File: src/rtl/ucsbece154b_bpu_ctrl_pkg.sv
// Shared widths and helpers for the branch-prediction sequencing controller.
// Predicate helpers keep control/taken decoding in one place.
package ucsbece154b_bpu_ctrl_pkg;

    localparam int PHT_AW_DEF = 6;
    localparam int BTB_IW_DEF = 6;
    localparam int CNT_W_DEF  = 32;

    function automatic logic is_ctl(input logic br, input logic jal, input logic jalr);
        return br | jal | jalr;
    endfunction

    function automatic logic act_taken(input logic br, input logic jal, input logic jalr,
                                       input logic cond);
        return jal | jalr | (br & cond);
    endfunction

endpackage

File: src/rtl/ucsbece154b_bpu_ctrl_if.sv
// Fetch/E-stage/predictor-update bundle of the BPU controller; master = pipeline, slave = controller.
// Purely combinational wiring, no flow control.
interface ucsbece154b_bpu_ctrl_if #(
    parameter int PHT_AW = 6,
    parameter int BTB_IW = 6
);
    logic              StallD_i;
    logic              FlushD_i;
    logic              FlushE_i;
    logic              PredTakenF_i;
    logic [31:0]       PredTargetF_i;
    logic [PHT_AW-1:0] PHTidxF_i;
    logic              BranchE_i;
    logic              JalE_i;
    logic              JalrE_i;
    logic              CondTakenE_i;
    logic [31:0]       PCE_i;
    logic [31:0]       PCTargetE_i;
    logic [31:0]       PCPlus4E_i;
    logic              RedirectE_o;
    logic [31:0]       RedirectPCE_o;
    logic              FlushD_o;
    logic              FlushE_o;
    logic              PHTwe_o;
    logic              PHTinc_o;
    logic [PHT_AW-1:0] PHTwaddr_o;
    logic              GHRreset_o;
    logic              BTBwe_o;
    logic [BTB_IW-1:0] BTBwaddr_o;
    logic [31:0]       BTBwdata_o;

    modport master (
        output StallD_i, FlushD_i, FlushE_i, PredTakenF_i, PredTargetF_i, PHTidxF_i,
               BranchE_i, JalE_i, JalrE_i, CondTakenE_i, PCE_i, PCTargetE_i, PCPlus4E_i,
        input  RedirectE_o, RedirectPCE_o, FlushD_o, FlushE_o, PHTwe_o, PHTinc_o,
               PHTwaddr_o, GHRreset_o, BTBwe_o, BTBwaddr_o, BTBwdata_o
    );

    modport slave (
        input  StallD_i, FlushD_i, FlushE_i, PredTakenF_i, PredTargetF_i, PHTidxF_i,
               BranchE_i, JalE_i, JalrE_i, CondTakenE_i, PCE_i, PCTargetE_i, PCPlus4E_i,
        output RedirectE_o, RedirectPCE_o, FlushD_o, FlushE_o, PHTwe_o, PHTinc_o,
               PHTwaddr_o, GHRreset_o, BTBwe_o, BTBwaddr_o, BTBwdata_o
    );

endinterface

File: src/rtl/ucsbece154b_bpu_tagreg.sv
// One prediction-tag pipeline stage; 1-cycle latency, flush beats stall, stall holds contents.
module ucsbece154b_bpu_tagreg #(
    parameter int W = 8
) (
    input  logic         clk,
    input  logic         reset,
    input  logic         flush_i,
    input  logic         stall_i,
    input  logic [W-1:0] d_i,
    output logic [W-1:0] q_o
);

    logic [W-1:0] q_q;

    always_ff @(posedge clk) begin
        if (reset || flush_i)
            q_q <= '0;
        else if (!stall_i)
            q_q <= d_i;
    end

    assign q_o = q_q;

endmodule

File: src/rtl/ucsbece154b_bpu_ctrl.sv
// Carries fetch predictions through D/E and resolves them in E: zero-latency redirect, flush and predictor updates.
// Optional perf counters under `BPU_PERF_EN`; no backpressure beyond the D-stage stall.
module ucsbece154b_bpu_ctrl
    import ucsbece154b_bpu_ctrl_pkg::*;
#(
    parameter int PHT_AW = PHT_AW_DEF,
    parameter int BTB_IW = BTB_IW_DEF
`ifdef BPU_PERF_EN
    ,
    parameter int CNT_W  = CNT_W_DEF
`endif
) (
    input  logic clk,
    input  logic reset,
    ucsbece154b_bpu_ctrl_if.slave bpu
`ifdef BPU_PERF_EN
    ,
    output logic [CNT_W-1:0] ctl_cnt_o,
    output logic [CNT_W-1:0] mispred_cnt_o,
    output logic [CNT_W-1:0] btb_wr_cnt_o
`endif
);

    typedef struct packed {
        logic              v;
        logic              t;
        logic [31:0]       tgt;
        logic [PHT_AW-1:0] idx;
    } tag_t;

    tag_t tag_f, tag_d, tag_e;

    assign tag_f = '{v: 1'b1, t: bpu.PredTakenF_i, tgt: bpu.PredTargetF_i, idx: bpu.PHTidxF_i};

    ucsbece154b_bpu_tagreg #(.W($bits(tag_t))) u_tag_d (
        .clk     (clk),
        .reset   (reset),
        .flush_i (bpu.FlushD_i),
        .stall_i (bpu.StallD_i),
        .d_i     (tag_f),
        .q_o     (tag_d)
    );

    ucsbece154b_bpu_tagreg #(.W($bits(tag_t))) u_tag_e (
        .clk     (clk),
        .reset   (reset),
        .flush_i (bpu.FlushE_i),
        .stall_i (1'b0),
        .d_i     (tag_d),
        .q_o     (tag_e)
    );

    logic live, ctl, act_t, tgt_diff, mispred;

    // reset gates outputs combinationally so a mispredict in E is silenced on the reset cycle itself
    assign live     = tag_e.v & ~reset;
    assign ctl      = is_ctl(bpu.BranchE_i, bpu.JalE_i, bpu.JalrE_i);
    assign act_t    = act_taken(bpu.BranchE_i, bpu.JalE_i, bpu.JalrE_i, bpu.CondTakenE_i);
    assign tgt_diff = (tag_e.tgt != bpu.PCTargetE_i);
    assign mispred  = (act_t != tag_e.t) | (act_t & tag_e.t & tgt_diff);

    wire unused_pc_bits = ^{bpu.PCE_i[31:BTB_IW+2], bpu.PCE_i[1:0]};

    always_comb begin
        bpu.RedirectE_o   = 1'b0;
        bpu.RedirectPCE_o = '0;
        bpu.PHTwe_o       = 1'b0;
        bpu.PHTinc_o      = 1'b0;
        bpu.PHTwaddr_o    = '0;
        bpu.GHRreset_o    = 1'b0;
        bpu.BTBwe_o       = 1'b0;
        bpu.BTBwaddr_o    = '0;
        bpu.BTBwdata_o    = '0;
        if (live) begin
            bpu.RedirectE_o   = mispred;
            bpu.RedirectPCE_o = act_t ? bpu.PCTargetE_i : bpu.PCPlus4E_i;
            bpu.PHTwe_o       = bpu.BranchE_i;
            bpu.PHTinc_o      = bpu.CondTakenE_i;
            bpu.PHTwaddr_o    = tag_e.idx;
            bpu.GHRreset_o    = bpu.BranchE_i & (bpu.CondTakenE_i != tag_e.t);
            // a correct BTB hit never rewrites its entry
            bpu.BTBwe_o       = act_t & (~tag_e.t | tgt_diff);
            bpu.BTBwaddr_o    = bpu.PCE_i[BTB_IW+1:2];
            bpu.BTBwdata_o    = bpu.PCTargetE_i;
        end
    end

    assign bpu.FlushD_o = bpu.RedirectE_o;
    assign bpu.FlushE_o = bpu.RedirectE_o;

`ifdef BPU_PERF_EN
    logic [CNT_W-1:0] ctl_cnt_q, mispred_cnt_q, btb_wr_cnt_q;

    always_ff @(posedge clk) begin
        if (reset) begin
            ctl_cnt_q     <= '0;
            mispred_cnt_q <= '0;
            btb_wr_cnt_q  <= '0;
        end else begin
            if (live && ctl && ctl_cnt_q != '1)
                ctl_cnt_q <= ctl_cnt_q + 1'b1;
            if (bpu.RedirectE_o && mispred_cnt_q != '1)
                mispred_cnt_q <= mispred_cnt_q + 1'b1;
            if (bpu.BTBwe_o && btb_wr_cnt_q != '1)
                btb_wr_cnt_q <= btb_wr_cnt_q + 1'b1;
        end
    end

    assign ctl_cnt_o     = ctl_cnt_q;
    assign mispred_cnt_o = mispred_cnt_q;
    assign btb_wr_cnt_o  = btb_wr_cnt_q;
`endif

endmodule
File: src/flat_wrapper.sv
// flat-port wrapper written by rule: the top's interface ports become plain ports
module ucsbece154b_bpu_ctrl_flat import ucsbece154b_bpu_ctrl_pkg::*;
#(
    parameter int PHT_AW = PHT_AW_DEF,
    parameter int BTB_IW = BTB_IW_DEF

)
  (clk, reset, bpu_StallD_i, bpu_FlushD_i, bpu_FlushE_i, bpu_PredTakenF_i, bpu_PredTargetF_i, bpu_PHTidxF_i, bpu_BranchE_i, bpu_JalE_i, bpu_JalrE_i, bpu_CondTakenE_i, bpu_PCE_i, bpu_PCTargetE_i, bpu_PCPlus4E_i, bpu_RedirectE_o, bpu_RedirectPCE_o, bpu_FlushD_o, bpu_FlushE_o, bpu_PHTwe_o, bpu_PHTinc_o, bpu_PHTwaddr_o, bpu_GHRreset_o, bpu_BTBwe_o, bpu_BTBwaddr_o, bpu_BTBwdata_o);
  ucsbece154b_bpu_ctrl_if #(.PHT_AW(PHT_AW), .BTB_IW(BTB_IW)) bpu_i ();
  input  logic clk;
  input  logic reset;
  input wire logic [$bits(bpu_i.StallD_i)-1:0] bpu_StallD_i;
  input wire logic [$bits(bpu_i.FlushD_i)-1:0] bpu_FlushD_i;
  input wire logic [$bits(bpu_i.FlushE_i)-1:0] bpu_FlushE_i;
  input wire logic [$bits(bpu_i.PredTakenF_i)-1:0] bpu_PredTakenF_i;
  input wire logic [$bits(bpu_i.PredTargetF_i)-1:0] bpu_PredTargetF_i;
  input wire logic [$bits(bpu_i.PHTidxF_i)-1:0] bpu_PHTidxF_i;
  input wire logic [$bits(bpu_i.BranchE_i)-1:0] bpu_BranchE_i;
  input wire logic [$bits(bpu_i.JalE_i)-1:0] bpu_JalE_i;
  input wire logic [$bits(bpu_i.JalrE_i)-1:0] bpu_JalrE_i;
  input wire logic [$bits(bpu_i.CondTakenE_i)-1:0] bpu_CondTakenE_i;
  input wire logic [$bits(bpu_i.PCE_i)-1:0] bpu_PCE_i;
  input wire logic [$bits(bpu_i.PCTargetE_i)-1:0] bpu_PCTargetE_i;
  input wire logic [$bits(bpu_i.PCPlus4E_i)-1:0] bpu_PCPlus4E_i;
  output wire logic [$bits(bpu_i.RedirectE_o)-1:0] bpu_RedirectE_o;
  output wire logic [$bits(bpu_i.RedirectPCE_o)-1:0] bpu_RedirectPCE_o;
  output wire logic [$bits(bpu_i.FlushD_o)-1:0] bpu_FlushD_o;
  output wire logic [$bits(bpu_i.FlushE_o)-1:0] bpu_FlushE_o;
  output wire logic [$bits(bpu_i.PHTwe_o)-1:0] bpu_PHTwe_o;
  output wire logic [$bits(bpu_i.PHTinc_o)-1:0] bpu_PHTinc_o;
  output wire logic [$bits(bpu_i.PHTwaddr_o)-1:0] bpu_PHTwaddr_o;
  output wire logic [$bits(bpu_i.GHRreset_o)-1:0] bpu_GHRreset_o;
  output wire logic [$bits(bpu_i.BTBwe_o)-1:0] bpu_BTBwe_o;
  output wire logic [$bits(bpu_i.BTBwaddr_o)-1:0] bpu_BTBwaddr_o;
  output wire logic [$bits(bpu_i.BTBwdata_o)-1:0] bpu_BTBwdata_o;
  assign bpu_i.StallD_i = bpu_StallD_i;
  assign bpu_i.FlushD_i = bpu_FlushD_i;
  assign bpu_i.FlushE_i = bpu_FlushE_i;
  assign bpu_i.PredTakenF_i = bpu_PredTakenF_i;
  assign bpu_i.PredTargetF_i = bpu_PredTargetF_i;
  assign bpu_i.PHTidxF_i = bpu_PHTidxF_i;
  assign bpu_i.BranchE_i = bpu_BranchE_i;
  assign bpu_i.JalE_i = bpu_JalE_i;
  assign bpu_i.JalrE_i = bpu_JalrE_i;
  assign bpu_i.CondTakenE_i = bpu_CondTakenE_i;
  assign bpu_i.PCE_i = bpu_PCE_i;
  assign bpu_i.PCTargetE_i = bpu_PCTargetE_i;
  assign bpu_i.PCPlus4E_i = bpu_PCPlus4E_i;
  assign bpu_RedirectE_o = bpu_i.RedirectE_o;
  assign bpu_RedirectPCE_o = bpu_i.RedirectPCE_o;
  assign bpu_FlushD_o = bpu_i.FlushD_o;
  assign bpu_FlushE_o = bpu_i.FlushE_o;
  assign bpu_PHTwe_o = bpu_i.PHTwe_o;
  assign bpu_PHTinc_o = bpu_i.PHTinc_o;
  assign bpu_PHTwaddr_o = bpu_i.PHTwaddr_o;
  assign bpu_GHRreset_o = bpu_i.GHRreset_o;
  assign bpu_BTBwe_o = bpu_i.BTBwe_o;
  assign bpu_BTBwaddr_o = bpu_i.BTBwaddr_o;
  assign bpu_BTBwdata_o = bpu_i.BTBwdata_o;
  ucsbece154b_bpu_ctrl #(.PHT_AW(PHT_AW), .BTB_IW(BTB_IW)) u_core (.clk(clk), .reset(reset), .bpu(bpu_i));
endmodule
File: config.mk
export PLATFORM = asap7
export DESIGN_NAME = ucsbece154b_bpu_ctrl_flat
export DESIGN_NICKNAME = d
export VERILOG_FILES = /design/src/rtl/ucsbece154b_bpu_ctrl_pkg.sv /design/src/rtl/ucsbece154b_bpu_ctrl_if.sv /design/src/rtl/ucsbece154b_bpu_tagreg.sv /design/src/rtl/ucsbece154b_bpu_ctrl.sv /design/src/flat_wrapper.sv
export SDC_FILE = /design/constraint.sdc
export NUM_CORES = 1
export LEC_CHECK = 0
export BUFFER_PORTS_ARGS = -buffer_cell BUFx2_ASAP7_75t_R
export CORE_MARGIN = 0.5
export CORE_UTILIZATION = 40
export CORNER = TC
export CTS_CLUSTER_DIAMETER = 50
export DETAILED_ROUTE_END_ITERATION = 16
export PLACE_DENSITY = 0.71
export SLEW_MARGIN = 20
export SYNTH_ARGS = -nofsm -noshare
export SYNTH_HDL_FRONTEND = slang
export SYNTH_SLANG_ARGS = --single-unit
File: constraint.sdc
# times in ps, capacitances in fF
create_clock -name clk -period 731 [get_ports clk]
set_input_delay 0 -clock clk [delete_from_list [all_inputs] [get_ports clk]]
set_output_delay 0 -clock clk [all_outputs]
set_load 5 [all_outputs]
==> results.md <==
* Mean area per synthesized cell at 0.1333 um2
* RSZ-0062 raised after global routing: no
* Max Clock Skew at 3.248 ps
* Setup crit end kind: output port
* Ranking of synthesized cells by area: DFFHQNx1 (41%), AND2x2 (16%), OA211x2 (8.1%)
* DR iter-0 viols at 47
* Cts hold-fix bufs at 117
* Cells after Synth at 431
* Vias/cell at 5.655
* GRT Util Overall at 9.003%
* Core region area at 141.8 um2
* Antenna Nets Post-Route at 0
* Number of port buffers at 200
* Clock sink count at 80
* I/O pins at 227
* Clock transition at path regs at 25 ps
* Largest area contributor in the synthesized netlist: DFFHQNx1
* Hold Violations, Final at 0
* Htree depth at 3
* DRC Markers at 0
* Peak VDD IR at 1.383 mV
* DIE WIDTH at 12.99 um
* Avg WL per Cell at 1.488 um
* LEAKAGE at 0.08020 uW
* Critical Path AT at 357 ps
* Die Footprint at 168.6 um2
* Slew Viols, Final at 0
* Post-DP HPWL at 923.1 um
* Synth Cell Area at 57.46 um2
* Tot Pwr at 285.0 uW
* Crit path max fanout at 49
* Outcome: completed
* Via count at 4,643
* Sequential area share after synthesis at 40.60%
* Clock latency on the worst-skew pair at 63 ps
* Required @ worst endpoint at 731 ps
* #FFs+latches synth at 80
* Fin util at 58.67%
* CTS tree: built
* Ys Warns at 1
* Post-CTS Setup Inserts at 0
* Synth unique cells at 15
* Resize count post-CTS at 0
* Min-Delay Path Class: primary input to flip-flop
* Share of the synthesized area in the top cell type at 40.60%
* Max Fclk at 2799 MHz
* Crit path time final at 357.3 ps
* Hold slack at 15.64 ps
* Share of layout cells above drive strength 1 at 68.89%
* GRT overflow at 0
* Vias in the first global route at 4,526
* Chip height at 12.99 um
* Critical Path Start Type: flip-flop
* Num CTS Buffers at 9
* Largest net degree at the start of global routing at 80
* Final RePlAce weighted congestion at 0.5697
* Worst-Margin Slew at 241.5 ps
* Finished Layout Cells at 821
* CTS root buffer: BUFx4
* Area Growth Syn to Fin at 44.76%
* Starting Density at 40.53%
* Rows at 44
* Final setup fails at 0
* Net count reported at finish at 872
* Inst Count DP at 688
* Crit Path Category: flip-flop to output port
* Antenna cells at 0
* Drt pass-1 iters at 3
* Pwr dens at 3426 mW/mm2
* Syn Nets at 575
* Setup TNS at 0 ps
* Slew headroom at 24.53%
* Drt total wl at 1.222 mm
* First-pass GRT wire length at 1.938 mm
* Final Cycle Share at 48.87%
* Clock Tree Buf Depth at 2
* Max-Cap Viols at 0
path summary, 6_finish.rpt:
check	from	end	slack [ps]	depth (start not counted)
min	bpu_PHTidxF_i[4]	u_core.u_tag_d.q_o[4]	16	5
max	u_core.u_tag_e.q_o[39]	bpu_BTBwdata_o[11]	374	4
min reg2reg	u_core.u_tag_d.q_o[32]	u_core.u_tag_e.q_o[32]	52	1
max reg2reg	u_core.u_tag_d.q_o[12]	u_core.u_tag_d.q_o[12]	590	3
stage by stage:
step	instance area (um2)	setup WS [ps]
2_1_floorplan	57.46	448.2
3_3_place_gp	72.23	446.8
3_5_place_dp	72.52	446.7
4_1_cts	83.18	373.6
5_1_grt	83.18	357.4
6_report	83.18	373.7
cells in the final DEF, fill, tap and decap left out, drive strengths merged:
| cell type | n |
|---|---|
| AND2 | 104 |
| AND3 | 2 |
| AO21 | 33 |
| AOI21 | 2 |
| BUF | 333 |
| DFFHQN | 80 |
| INV | 5 |
| NAND2 | 40 |
| NOR2 | 48 |
| OA211 | 40 |
| OR2 | 3 |
| OR4 | 8 |
| OR5 | 2 |
| XNOR2 | 33 |
cells in the mapped netlist (all sizes together):
| cell | n |
|---|---|
| OR4 | 8 |
| NOR2 | 48 |
| INV | 1 |
| BUF | 35 |
| NAND2 | 40 |
| AO21 | 33 |
| AND2 | 104 |
| AND3 | 2 |
| DFFHQN | 80 |
| OA211 | 40 |
| OR5 | 2 |
| XNOR2 | 33 |
| OR2 | 3 |
| AOI21 | 2 |
registers in the layout, summed over array words and instances, names as in the netlist:
name	flops
u_core.u_tag_d.q_o	40
u_core.u_tag_e.q_o	40
power breakdown:
group | switching, uW | leakage, uW | internal (uW) | total, uW
Sequential | 2.89 | 0.0177 | 133 | 136
Clock | 46.6 | 0.00284 | 50.1 | 96.7
Combinational | 20.9 | 0.0596 | 31.2 | 52.1
Total | 70.5 | 0.0802 | 214 | 285
routing by layer:
metal	vias up	track usage, %	wire length, um
M6	0	0	0
M1	1972	-	-
M3	274	17.11	559
M2	2277	19.58	459
M5	0	4.078	73
M4	120	3.397	129
M7	-	0	0
cell families after synthesis:
logic type / Yosys count / synth area share, %
AND/OR/NAND/NOR: 207 / 31.82
flip-flops: 80 / 40.60
AO/OA/AOI/OAI: 75 / 13.55
buffers and inverters: 36 / 4.517
XOR/XNOR: 33 / 9.515
area by class of cell:
class | count | area (um2)
fill | 746 | 58.60
multi-input combinational | 315 | 31.54
timing repair buffer | 321 | 23.58
sequential | 80 | 23.33
tap | 88 | 2.566
clock buffer | 12 | 1.764
clock inverter | 4 | 0.3645
inverter | 1 | 0.04374
worst max-delay path, cell delays in order, from the launching register on:
cell and delay (ps):
DFFHQNx1 58, NOR2x1 77, BUFx3 77, AND2x2 37
BUFx2 28
Note: power is estimated with default switching activity, not from simulation.
